===== src/rtl/irq_timer.sv =====
// irq_timer: 16-bit prescaled down-counting timer (one-shot or periodic) with
// MMIO register access and a level interrupt equal to EXP & IE.
module irq_timer #(
   parameter int P_PRESC_W = 8
) (
   input  logic        i_clk,
   input  logic        i_rst,
   input  logic        i_sel,
   input  logic        i_we,
   input  logic        i_re,
   input  logic [2:0]  i_addr,
   input  logic [15:0] i_wdata,
   output logic [15:0] o_rdata,
   output logic        o_rdy,
   output logic        o_irq
);
   logic                 r_en, r_per, r_ie, r_exp, r_ovr;
   logic [15:0]          r_reload, r_count, r_rdata;
   logic [P_PRESC_W-1:0] r_presc, r_pcnt;
   logic                 w_wr, w_rd, w_ctrl_wr, w_stat_wr, w_load, w_tick, w_expire, w_en_nxt, w_hold;
   logic [15:0]          w_rdata;

   assign w_wr      = i_sel & i_we;
   assign w_rd      = i_sel & i_re;
   assign w_ctrl_wr = w_wr & (i_addr == 3'b000);
   assign w_stat_wr = w_wr & (i_addr == 3'b110);
   assign w_load    = w_ctrl_wr & i_wdata[0] & (~r_en | i_wdata[3]);
   assign w_hold    = w_ctrl_wr & ~i_wdata[0];
   assign w_tick    = r_en & (r_pcnt == r_presc);
   assign w_expire  = w_tick & (r_count == 16'd0);
   // a CTRL write overrides the one-shot auto-disable on the same edge
   assign w_en_nxt  = w_ctrl_wr ? i_wdata[0] : r_en & ~(w_expire & ~r_per);
   assign o_rdy     = i_sel;
   assign o_irq     = r_exp & r_ie;
   assign o_rdata   = r_rdata;

   always_comb begin
      w_rdata = 16'h0000;
      case (i_addr)
         3'b000:  w_rdata = {13'd0, r_ie, r_per, r_en};
         3'b001:  w_rdata = r_count;
         3'b010:  w_rdata = r_reload;
         3'b100:  w_rdata = 16'(r_presc);
         3'b110:  w_rdata = {14'd0, r_ovr, r_exp};
         default: w_rdata = 16'h0000;
      endcase
   end

   always_ff @(posedge i_clk) begin
      if (i_rst) begin
         r_en     <= 1'b0;
         r_per    <= 1'b0;
         r_ie     <= 1'b0;
         r_reload <= 16'hFFFF;
         r_presc  <= '0;
         r_count  <= 16'd0;
         r_pcnt   <= '0;
         r_exp    <= 1'b0;
         r_ovr    <= 1'b0;
         r_rdata  <= 16'h0000;
      end else begin
         r_en <= w_en_nxt;
         if (w_ctrl_wr) begin
            r_per <= i_wdata[1];
            r_ie  <= i_wdata[2];
         end
         if (w_wr && i_addr == 3'b010) r_reload <= i_wdata;
         if (w_wr && i_addr == 3'b100) r_presc <= i_wdata[P_PRESC_W-1:0];
         if (w_load) r_count <= r_reload;
         else if (w_tick && !w_hold)
            r_count <= (r_count != 16'd0) ? r_count - 16'd1 : (r_per ? r_reload : r_count);
         r_pcnt  <= (w_load | ~w_en_nxt | w_tick) ? '0 : r_pcnt + 1'b1;
         // a same-edge expiry beats a W1C clear
         r_exp   <= (r_exp & ~(w_stat_wr & i_wdata[0])) | w_expire;
         r_ovr   <= (r_ovr & ~(w_stat_wr & i_wdata[1])) | (w_expire & r_exp);
         r_rdata <= w_rd ? w_rdata : 16'h0000;
      end
   end
endmodule


===== config.mk =====
export PLATFORM = ihp-sg13g2
export DESIGN_NAME = irq_timer
export DESIGN_NICKNAME = d
export VERILOG_FILES = /design/src/rtl/irq_timer.sv
export SDC_FILE = /design/constraint.sdc
export NUM_CORES = 1
export LEC_CHECK = 0
export BUFFER_PORTS_ARGS = -buffer_cell sg13g2_buf_2
export CELL_PAD_IN_SITES_DETAIL_PLACEMENT = 0
export CELL_PAD_IN_SITES_GLOBAL_PLACEMENT = 1
export CORE_MARGIN = 22
export CORE_UTILIZATION = 45
export CTS_CLUSTER_SIZE = 8
export DETAILED_ROUTE_END_ITERATION = 16
export GPL_TIMING_DRIVEN = 0
export PLACE_DENSITY_LB_ADDON = 0.1
export SKIP_LAST_GASP = 1
export SYNTH_ARGS = -nofsm -noshare
export SYNTH_HDL_FRONTEND = slang
export SYNTH_SLANG_ARGS = --single-unit

===== constraint.sdc =====
create_clock -name i_clk -period 1.93 [get_ports i_clk]
set_clock_uncertainty 0.05 [all_clocks]
set_input_delay 0.0965 -clock i_clk [delete_from_list [all_inputs] [get_ports i_clk]]
set_output_delay 0.0965 -clock i_clk [all_outputs]
set_load 0.02 [all_outputs]

# After elaboration in Yosys (flattened, before gate mapping)
# Index checks and enable logic that the tools add are counted.
dict set report totals {
  regBits 69
  inputBits 24
  output_inout_bits 18
  word_cells 65
}
dict set report classes {
  n_addsub 2
  eq_ne 5
  mux 6
  n_bitwise 30
  reduce_logical 12
}
# operator count
set op_table {}
lappend op_table {{case mux 16 bit (5 select lines)} 1}
lappend op_table {{2-to-1 mux 16 bit} 4}
lappend op_table {{AND 1 bit} 17}
lappend op_table {{zero test 16 bit} 1}
lappend op_table {{nonzero test 16 bit} 1}
lappend op_table {{subtractor 16 x 1 -> 16 bit (second input constant)} 1}
lappend op_table {{adder 8 x 1 -> 8 bit (second input constant)} 1}
lappend op_table {{== test 8 bit} 1}
lappend op_table {{NOT 1 bit} 8}
lappend op_table {{== test 3 bit (second input constant)} 2}
lappend op_table {{bitwise OR 1 bit} 5}
lappend op_table {{OR reduction 2 bit} 2}
lappend op_table {{== test 3 x 1 -> 1 bit (second input constant)} 1}
lappend op_table {{== test 3 x 2 -> 1 bit (second input constant)} 1}
lappend op_table {{logical AND 1 bit} 3}
lappend op_table {{zero test 3 bit} 1}
lappend op_table {{nonzero test 3 bit} 1}
lappend op_table {{AND reduction 2 bit} 1}
lappend op_table {{nonzero test 2 bit} 1}
lappend op_table {{zero test 1 bit} 1}
lappend op_table {{2-to-1 mux 1 bit} 1}

# Depth between registers and ports, before layout
# Gate-level depths: netlist of run 1.
dict set report depth {
  ltp_word 11
  ltp_mapped 10
  ltp_nobuf 6
}

# Worst setup path after synthesis of run 1
# No wires, ideal clock.
dict set report synth_timing {
  path_kind {reg-to-reg}
  from {register r_count[0]}
  to {register r_count[10]}
  setup_ns 0.126
  arrival_ns 1.276
  required_ns 1.754
  setup_slack_ns 0.478
  path_stages_with_launch 9
  path_buffers 2
  synth_period_minus_slack_ns 1.452
  path_cell_list {dfrbpq_1 > nor4_2 > and4_1 > nand3_1 > and4_1 > buf_4 > buf_16 > o21ai_1 > a21oi_1}
}
dict set report synth_via {
  elab_chain_len 4
  word_cells_on_any_way 7
  classes_between {1 x add/sub; 3 x mux; 3 x reduce/logical}
}
# item line
set synth_rtl {}
lappend synth_rtl {{start, declared} 18} ;# logic [15:0] r_reload, r_count, r_rdata;
lappend synth_rtl {{start signal, assigned} 69} ;# if (w_load) r_count <= r_reload;
lappend synth_rtl {{start signal, assigned} 71} ;# r_count <= (r_count != 16'd0) ? r_count - 16'd1 : (r_per ? r_reload : r_count);
lappend synth_rtl {{subtractor 16 x 1 -> 16 bit or nonzero test 16 bit (tied branches)} 71}
lappend synth_rtl {{2-to-1 mux 16 bit} 71}
lappend synth_rtl {{2-to-1 mux 16 bit} 70} ;# else if (w_tick && !w_hold)
lappend synth_rtl {{2-to-1 mux 16 bit} 69}
# Parallel ways exist; a longest one is shown, timed or not. The select of a mux whose other input is x is not followed.
# A chain may end at the register's enable or synchronous reset.

# Worst setup path in the final report of run 1
dict set report layout_timing {
  from {register r_count[1]}
  to {register r_count[9]}
}
# The elaborated chain is that of the path after synthesis.

==> impl_results.md, run 1 <==
* Power per cell area at 377 mW/mm^2
* Post-Syn Area at 0.00688 sq mm
* Starting DRT DRC Count at 208
* HP Class: primary input to flip-flop
* First-pass DRT Iterations at 4
* Pleak at 0.434 uW
* Reg2reg setup slack at approximately 130 ps
* Clk slew on worst S/H paths at 30 ps
* Hold depth at 4
* Critical Path RT at 2090 ps
* Max VDD drop at around 8.5 mV
* Tapcell Cnt at 0
* TritonCTS clock tree: done
* Slew margin rel. at 0.822
* Sink Count at between 60 and 70
* GR Overflow Total at 0
* # DRC at 0
* Synth area leader: dfrbpq_1
* Final WL at 15.4 mm
* WHS at ~15 ps
* Warnings, synthesis at 1
* Fmax at around 0.56 GHz
* Chip width at 168 um
* Per-cell routed wire length at ~26 um
* Core area at 0.0149 sq mm
* Failing checks: fanout limit
* RSZ-0062 raised after global routing: no
* Min cycle time layout at 1800 ps
* Synth top area share at 0.491
* Top cells by count, synth: dfrbpq_1, nand2_1, nor2_1, o21ai_1, a21oi_1
* Fin util at 0.578
* Proportion of layout cells with a drive suffix above 1 at 0.124
* GRT Util Overall at 0.0777
* Switching fraction of total power at 0.178
* # rows at 32
* Die area at between 0.02 and 0.03 sq mm
* Post-placement cell count at 553
* Initial antenna violation count at 0
* Die Y at 168 um
* Register area share after synthesis at 0.491
* Max Cap Viol at 0
* Area grow syn2layout at 25.3%
* Start point of the critical path: r_count[1]
* Syn Area/Cell at 16.2 sq um
* Min-delay src: i_re
* Final Max Tran Viols at 0
* First-pass GRT wire length at ~24 mm
* Critical path arrival at 1960 ps
* Max-fanout violation count at 1
* Most frequent cell after synthesis: dfrbpq_1
* Clock Tree Buf Depth at 2
* Worst reg2reg path endpoint: r_count[9]
* Top_reg_cell synth: dfrbpq_1
* I/O Pins at 42
* Final setup fails at 0
* Clock group share of total power at 0.326
* Root buf cell: buf_4
* Status: finished, violations left
* Via count at about 3,600
* Yosys reg bits at 69
* Worst-case reg-to-reg path depth at 9
* Placed Area at 0.00787 sq mm
* Nature of the critical path startpoint: flip-flop
* Net Sw Power at 580 uW
* Num CTS Buffers at 17
* Final-report hold violation count at 0
* Initial core utilization at 0.461
* Sequential power share at 0.592
* Largest net degree at the start of global routing at 17
* IO Port Bufs at 39
* Top cells by area, synth: dfrbpq_1, nand2_1, o21ai_1
* Tcrit/Tclk final at 0.933
* Worst slew pin tran at 447 ps
* H-tree levels at 4
* Internal cell power at between 2000 and 3000 uW
* Crit Path Max Fanout at 8
* Vias in the first global route at between 3,000 and 4,000
* Vias per cell at 5.94
* Finished Cell Area at between 0.008 and 0.009 sq mm
* Final Instance Count excl. Fillers at ~600
* Fin nets at 614
* Worst r2r src: r_count[1]
* Skew-Pair Late Insertion Delay at 340 ps
* Post-DP HPWL at 11.9 mm
* ANT cells at 0
* Unique masters post-synth at 35
* Crit end category: flip-flop
* Hold Path Sink: o_rdata[0]
* Power share of the combinational group at 0.082
* ANT nets after route at 0
* Mapped Cells at 426
* Placer Congestion at 0.515
* Crit path kind: flip-flop to flip-flop
==> how the worst max path moves through the flow <==
| stage | endpoint |
|---|---|
| floorplan | r_count[10] |
| global placement | r_count[7] |
| detailed placement | r_count[12] |
| CTS | r_count[9] |
| global route | r_count[7] |
| finish | r_count[9] |
==> per-layer routing <==
metal | wire (um) | global-route usage | vias up
Metal4 | 794 | 0.00225 | 0
Metal1 | - | - | 1832
Metal3 | 7290 | 0.129 | 103
Metal5 | 0 | 0 | -
Metal2 | 7300 | 0.186 | 1622
==> logic make-up (layout without fill, tap and decap cells) <==
group	after synthesis	count (layout)	synth area share
AOI/OAI and AO/OA	97	97	0.137
xor gates and xnor gates	12	12	0.0253
buffers and inverters	37	142	0.0541
DFF	69	69	0.491
muxes	11	11	0.0351
other	1	69	0.00105
and+or+nand+nor	199	199	0.256
==> power groups by stage <==
| stage | registers (uW) | logic, uW | clock network, uW |
|---|---|---|---|
| final | 1930 | 266 | 1060 |
| after global routing | 1930 | 291 | 1140 |
| after CTS | 1920 | 262 | 1080 |
| after detailed placement | 1940 | 237 | 0 |
| after global placement | 1940 | 227 | 0 |
| after floorplan | 1940 | 163 | 0 |
==> flip-flops by register name, summed over array words and instances (netlist names) <==
signal,count
r_pcnt,8
o_rdata,16
r_count,16
r_presc,8
r_ovr,1
r_exp,1
r_en,1
r_ie,1
r_reload,16
r_per,1
==> critical path: stages (launching register included) <==
cell and delay, ps:
dfrbpq_1 220, nor4_2 330, and4_1 250, nand3_1 140, and4_1 130, buf_4 100
buf_16 80, buf_1 160, o21ai_1 130, a21oi_1 80
==> stage by stage <==
| stage | setup TNS, ps | power, uW | setup slack, ps |
|---|---|---|---|
| final | 0 | 3250 | 129 |
| after global routing | 0 | 3360 | 7.51 |
| after CTS | 0 | 3270 | 98.0 |
| after detailed placement | -1050 | 2180 | -99.9 |
| after global placement | 0 | 2170 | 124 |
| after floorplan | 0 | 2100 | 478 |
==> timing repair <==
action                     in CTS  in global routing
gates cloned                    0                  0
setup buffers                   1                  0
setup endpoints to repair       8                  7
gates resized for setup         0                  1
pin swaps                       1                  1
hold endpoints to repair       28                  0
hold buffers                   17                  0
==> cells in the final DEF, fill, tap and decap left out, drive strengths merged <==
cell,Yosys,layout
a21o,6,6
a21oi,34,34
a221oi,2,2
a22oi,17,17
and2,8,8
and3,3,3
and4,3,3
buf,25,102
dfrbpq,69,69
dlygate4sd2,1,1
dlygate4sd3,0,17
inv,11,22
mux2,9,9
mux4,2,2
nand2,49,49
nand2b,8,8
nand3,33,33
nand3b,3,3
nand4,12,12
nor2,45,45
nor2b,7,7
nor3,13,13
nor4,8,8
o21ai,38,38
or2,3,3
or3,1,1
or4,3,3
tiehi,1,69
xnor2,8,8
xor2,4,4
==> cell type report <==
type                            count  area [sq um]
Fill cell                         835          6300
Sequential cell                    69          3380
Multi-Input combinational cell    319          3130
Timing Repair Buffer               77           784
Tie cell                           69           501
Clock buffer                       17           392
Buffer                             26           312
Clock inverter                     11          59.9
Inverter                           11          59.9
(Power assumes the default switching activity.)
==> inputs of run 2 (changes only) <==
--- a/config.mk
+++ b/config.mk
@@ -14,6 +14,7 @@
 export DETAILED_ROUTE_END_ITERATION = 16
 export GPL_TIMING_DRIVEN = 0
 export PLACE_DENSITY_LB_ADDON = 0.1
+export RECOVER_POWER = 100
 export SKIP_LAST_GASP = 1
 export SYNTH_ARGS = -nofsm -noshare
 export SYNTH_HDL_FRONTEND = slang
==> impl_results.md, run 2 (synthesis results as in run 1) <==
* # DRC at 0 (unchanged)
* # rows at 32 (unchanged)
* First-pass DRT Iterations at 4 (unchanged)
* Post-placement cell count at 553 (unchanged)
* Routed length on Metal4 at 746 um (-6.0%)
* IO Port Bufs at 39 (unchanged)
* Initial antenna violation count at 0 (unchanged)
* H-tree levels at 4 (unchanged)
* Initial core utilization at 0.461 (unchanged)
* Final Worst Setup Slack at 130 ps (+1.32 ps)
* Clock Tree Buf Depth at 2 (unchanged)
* Min cycle time layout at 1800 ps (-1.32 ps)
* TritonCTS clock tree: done
* Nature of the critical path startpoint: flip-flop
* Fmax at 0.556 GHz (about the same)
* ANT nets after route at 0 (unchanged)
* Max Cap Viol at 0 (unchanged)
* Final Instance Count excl. Fillers at 599 (unchanged)
* Placer Congestion at 0.515 (unchanged)
* Final-report hold violation count at 0 (unchanged)
* Placed Area at 0.00787 sq mm (unchanged)
* Slew margin rel. at 0.820 (-0.00130)
* Vias per cell at 5.96 (+0.42%)
* Commonest cells after routing, fill and taps aside: dfrbpq_1, tiehi, buf_1
* Reg2reg setup slack at 130 ps (about the same)
* ANT cells at 0 (unchanged)
* Tapcell Cnt at 0 (unchanged)
* Post-DP HPWL at 11.9 mm (unchanged)
* Num CTS Buffers at 17 (unchanged)
* Root buf cell: buf_4
* Fin nets at 614 (unchanged)
* Finished Cell Area at 0.00855 sq mm (-0.78%)
* Die area at 0.0281 sq mm (unchanged)
* GR Overflow Total at 0 (unchanged)
* Tcrit/Tclk final at 0.933 (about the same)
* HP Class: primary input to flip-flop
* Failing checks: fanout limit
* Worst slew pin tran at 451 ps (+3.25 ps)
* RSZ-0062 raised after global routing: no
* Starting DRT DRC Count at 194 (-6.7%)
* Area grow syn2layout at 24.3%
* Max Used Layer: Metal5
* First-pass GRT wire length at 24.5 mm (unchanged)
* Via count at 3,572 (+0.42%)
* Max VDD drop at 8.58 mV (+1.2%)
* Crit end category: flip-flop
* Per-cell routed wire length at 25.7 um (+0.19%)
* Pleak at 0.434 uW (about the same)
* Metal2 WL at 7.41 mm (+1.4%)
* Min-delay src: i_re
* Vias in the first global route at 3,711 (unchanged)
* Setup WS pre-CTS at -99.9 ps (unchanged)
* Worst r2r src: r_count[1]
* Sink Count at 69 (unchanged)
* Worst-case reg-to-reg path depth at 9 (unchanged)
* Core area at 0.0149 sq mm (unchanged)
* Status: finished, violations left
* Power per cell area at 380 mW/mm^2 (+0.71%)
* Crit Path Max Fanout at 8 (unchanged)
* Final Max Tran Viols at 0 (unchanged)
* Hold depth at 4 (unchanged)
* Setup TNS at 0 ps (unchanged)
* Proportion of layout cells with a drive suffix above 1 at 0.0851 (-0.0384)
* Routed wl Metal3 at 7.23 mm (-0.74%)
* Max-fanout violation count at 1 (unchanged)
* Crit path kind: flip-flop to flip-flop
* Chip width at 168 um (unchanged)
* Final setup fails at 0 (unchanged)
* Critical Path RT at 2090 ps (about the same)
* WHS at 15.4 ps (+0.861 ps)
* Fillers at 847 (+1.4%)
* Skew-Pair Late Insertion Delay at 340 ps (about the same)
* Clk slew on worst S/H paths at 30 ps (about the same)
* Critical path arrival at 1960 ps (about the same)
* I/O Pins at 42 (unchanged)
* Die Y at 168 um (unchanged)
* Largest net degree at the start of global routing at 17 (unchanged)
* GRT Util Overall at 0.0777 (unchanged)
* Hold Path Sink: o_rdata[0]
* Final WL at 15.4 mm (+0.19%)
* Worst reg2reg path endpoint: r_count[9]
==> run 2: how the worst max path moves through the flow <==
stage,startpoint,endpoint,slack [ps]
5_1_grt,r_count[1],r_count[7],8
4_1_cts,r_count[0],r_count[9],100
3_3_place_gp,r_count[0],r_count[7],120
2_1_floorplan,r_count[0],r_count[10],480
6_report,r_count[1],r_count[9],130
3_5_place_dp,r_count[0],r_count[12],-100
==> run 2: layer usage <==
metal,track usage,vias to the layer above
Metal5,0,-
Metal4,0.00225,4
Metal3,0.129,110
Metal2,0.186,1625
Metal1,-,1833
==> run 2: worst max-delay path, stage by stage (launching register included) <==
cell and delay, ps:
dfrbpq_1 220, nor4_2 320, and4_1 240, nand3_1 140
and4_1 130, buf_4 100, buf_16 80, buf_1 170
o21ai_1 130, a21oi_1 80
==> run 2: power breakdown <==
group | switching [uW] | total [uW] | internal [uW]
Clock | 418 | 1060 | 642
Sequential | 12.8 | 1930 | 1910
Combinational | 151 | 264 | 112
==> run 2: stage by stage <==
stage / power [uW] / utilization
global placement: 2170 / 0.518
floorplan: 2100 / -
CTS: 3270 / 0.577
detailed placement: 2180 / 0.528
global route: 3360 / 0.573
finish: 3250 / 0.573
==> run 2: final cells by class <==
| type | count | area, sq um | area share |
|---|---|---|---|
| Buffer | 26 | 279 | 0.0327 |
| Clock buffer | 17 | 392 | 0.0458 |
| Clock inverter | 11 | 59.9 | 0.00700 |
| Inverter | 11 | 59.9 | 0.00700 |
| Multi-Input combinational cell | 319 | 3130 | 0.366 |
| Sequential cell | 69 | 3380 | 0.395 |
| Tie cell | 69 | 501 | 0.0585 |
| Timing Repair Buffer | 77 | 749 | 0.0876 |
==> run 2: timing repair <==
| action | in CTS | in global routing |
|---|---|---|
| setup buffers | 1 | 0 |
| endpoints found under the hold margin | 28 | 0 |
| setup endpoints to repair | 8 | 7 |
| resized for setup | 0 | 1 |
| hold buffers | 17 | 0 |
| pin swaps | 1 | 1 |
==> inputs of run 3 (changes only) <==
--- a/config.mk
+++ b/config.mk
@@ -13,6 +13,7 @@
 export CTS_CLUSTER_SIZE = 8
 export DETAILED_ROUTE_END_ITERATION = 16
 export GPL_TIMING_DRIVEN = 0
+export HOLD_SLACK_MARGIN = 0.08
 export PLACE_DENSITY_LB_ADDON = 0.1
 export RECOVER_POWER = 100
 export SKIP_LAST_GASP = 1
==> impl_results.md, run 3 (synthesis results as in run 1) <==
* Slowest-stage cell, CP: nor4_2
* # DRC at 0 (unchanged)
* GRT Util Overall at 0.0780 (+0.000280)
* Crit path cell chain: dlygate4sd3_1 -> buf_1 -> nand3b_1 -> buf_4 -> nor4_2 -> a21oi_1 -> buf_2 -> buf_1 -> mux2_1 -> o21ai_1 -> a21oi_1
* Clock Tree Buf Depth at 2 (unchanged)
* RSZ-0062 raised after global routing: no
* Final Max Tran Viols at 0 (unchanged)
* Pleak at 0.430 uW (-0.92%)
* First-pass DRT Iterations at 4 (unchanged)
* Post-placement cell count at 553 (unchanged)
* H-tree levels at 4 (unchanged)
* Largest net degree at the start of global routing at 17 (unchanged)
* Max VDD drop at 8.47 mV (-1.3%)
* Reg2reg setup slack at 150 ps (+20 ps)
* Largest stage delay, worst path at 400 ps (+80 ps)
* # rows at 32 (unchanged)
* Fin util at 0.581 (+0.00815)
* Power per cell area at 375 mW/mm^2 (-1.2%)
* IO Port Bufs at 39 (unchanged)
* Post-DP HPWL at 11.9 mm (unchanged)
* Nature of the critical path startpoint: primary input
* Critical Path RT at 2090 ps (about the same)
* Fin nets at 620 (+0.98%)
* Min cycle time layout at 1830 ps (+26.8 ps)
* Initial antenna violation count at 0 (unchanged)
* Worst slew pin tran at 466 ps (+15.1 ps)
* First-pass GRT wire length at 24.6 mm (+0.56%)
* Root buf cell: buf_4
* Placed Area at 0.00787 sq mm (unchanged)
* Starting DRT DRC Count at 176 (-9.3%)
* Fmax at 0.547 GHz (-1.5%)
* Area grow syn2layout at 26.1%
* I/O Pins at 42 (unchanged)
* WHS at 194 ps (+179 ps)
* Final setup fails at 0 (unchanged)
* Final Instance Count excl. Fillers at 605 (+1.0%)
* Die area at 0.0281 sq mm (unchanged)
* Status: finished, violations left
* Die Y at 168 um (unchanged)
* Skew-Pair Late Insertion Delay at 340 ps (about the same)
* Placer Congestion at 0.515 (unchanged)
* TritonCTS clock tree: done
* HP Class: primary input to flip-flop
* Num CTS Buffers at 17 (unchanged)
* Finished Cell Area at 0.00867 sq mm (+1.4%)
* Tcrit/Tclk final at 0.947 (+0.0139)
* Max Cap Viol at 0 (unchanged)
* Critical path arrival at 1980 ps (+20 ps)
* Tapcell Cnt at 0 (unchanged)
* Sink Count at 69 (unchanged)
* ANT nets after route at 0 (unchanged)
* Final WL at 15.5 mm (+0.47%)
* Commonest cells after routing, fill and taps aside: dfrbpq_1, tiehi, buf_1
* GR Overflow Total at 0 (unchanged)
* Vias in the first global route at 3,748 (+1.0%)
* Final-report hold violation count at 0 (unchanged)
* Via count at 3,603 (+0.87%)
* Crit path kind: primary input to flip-flop
* Initial core utilization at 0.461 (unchanged)
* Crit end category: flip-flop
* Crit Path Max Fanout at 8 (unchanged)
* Chip width at 168 um (unchanged)
* Core area at 0.0149 sq mm (unchanged)
* Clk slew on worst S/H paths at 30 ps (about the same)
* Failing checks: fanout limit
* Proportion of layout cells with a drive suffix above 1 at 0.0860 (+0.000809)
* ANT cells at 0 (unchanged)
* Max-fanout violation count at 1 (unchanged)
* Slew margin rel. at 0.814 (-0.00604)
* Per-cell routed wire length at 25.6 um (-0.53%)
* Vias per cell at 5.96 (-0.13%)
[run 3: final timing paths]
check,from,to,depth (start not counted)
worst min-delay path,i_re,o_rdata[3],5
worst min register to register,r_ovr,r_ovr,2
worst max-delay path,i_sel,r_count[9],11
worst max register to register,r_count[1],r_count[9],9
[run 3: metal layers]
metal / GRT usage / up-vias / share of wire / wire length [um]
Metal2: 0.187 / 1636 / 0.48 / 7440
Metal1: - / 1842 / - / -
Metal4: 0.00225 / 8 / 0.048 / 744
Metal5: 0 / - / 0.0050 / 77
Metal3: 0.129 / 117 / 0.47 / 7220
[run 3: through the flow]
stage               setup WS (ps)  setup TNS (ps)  total power [uW]
floorplan                     478               0              2100
global placement              124               0              2170
detailed placement          -99.9           -1050              2180
CTS                          98.0               0              3270
global route                 19.2               0              3370
finish                        103               0              3260
[run 3: final cells by class]
cell class              instances  area, sq um
clock inverters                11         59.9
repair buffers                 83          846
clock buffers                  17          392
tie cells                      69          501
inverters                      11         59.9
plain buffers                  26          301
flip-flops and latches         69         3380
fillers                       839         6250
multi-input cells             319         3140
[run 3: worst max-delay path, delay by kind of cell]
family          cells  cell delay (ps)
buf+inv             5              910
simple gates        2              510
compound gates      3              280
mux                 1              180
[run 3: what timing repair did]
action | in CTS | in global routing
pin swaps | 1 | 1
resized for setup | 0 | 2
hold buffers | 23 | 0
endpoints found under the hold margin | 37 | 0
endpoints found under the setup margin | 8 | 10
setup buffers | 1 | 0
[run 3: report_power, final]
part           total (uW)  switching, uW  internal, uW
Sequential           1930           13.0          1910
Combinational         271            151           120
Clock                1060            417           642
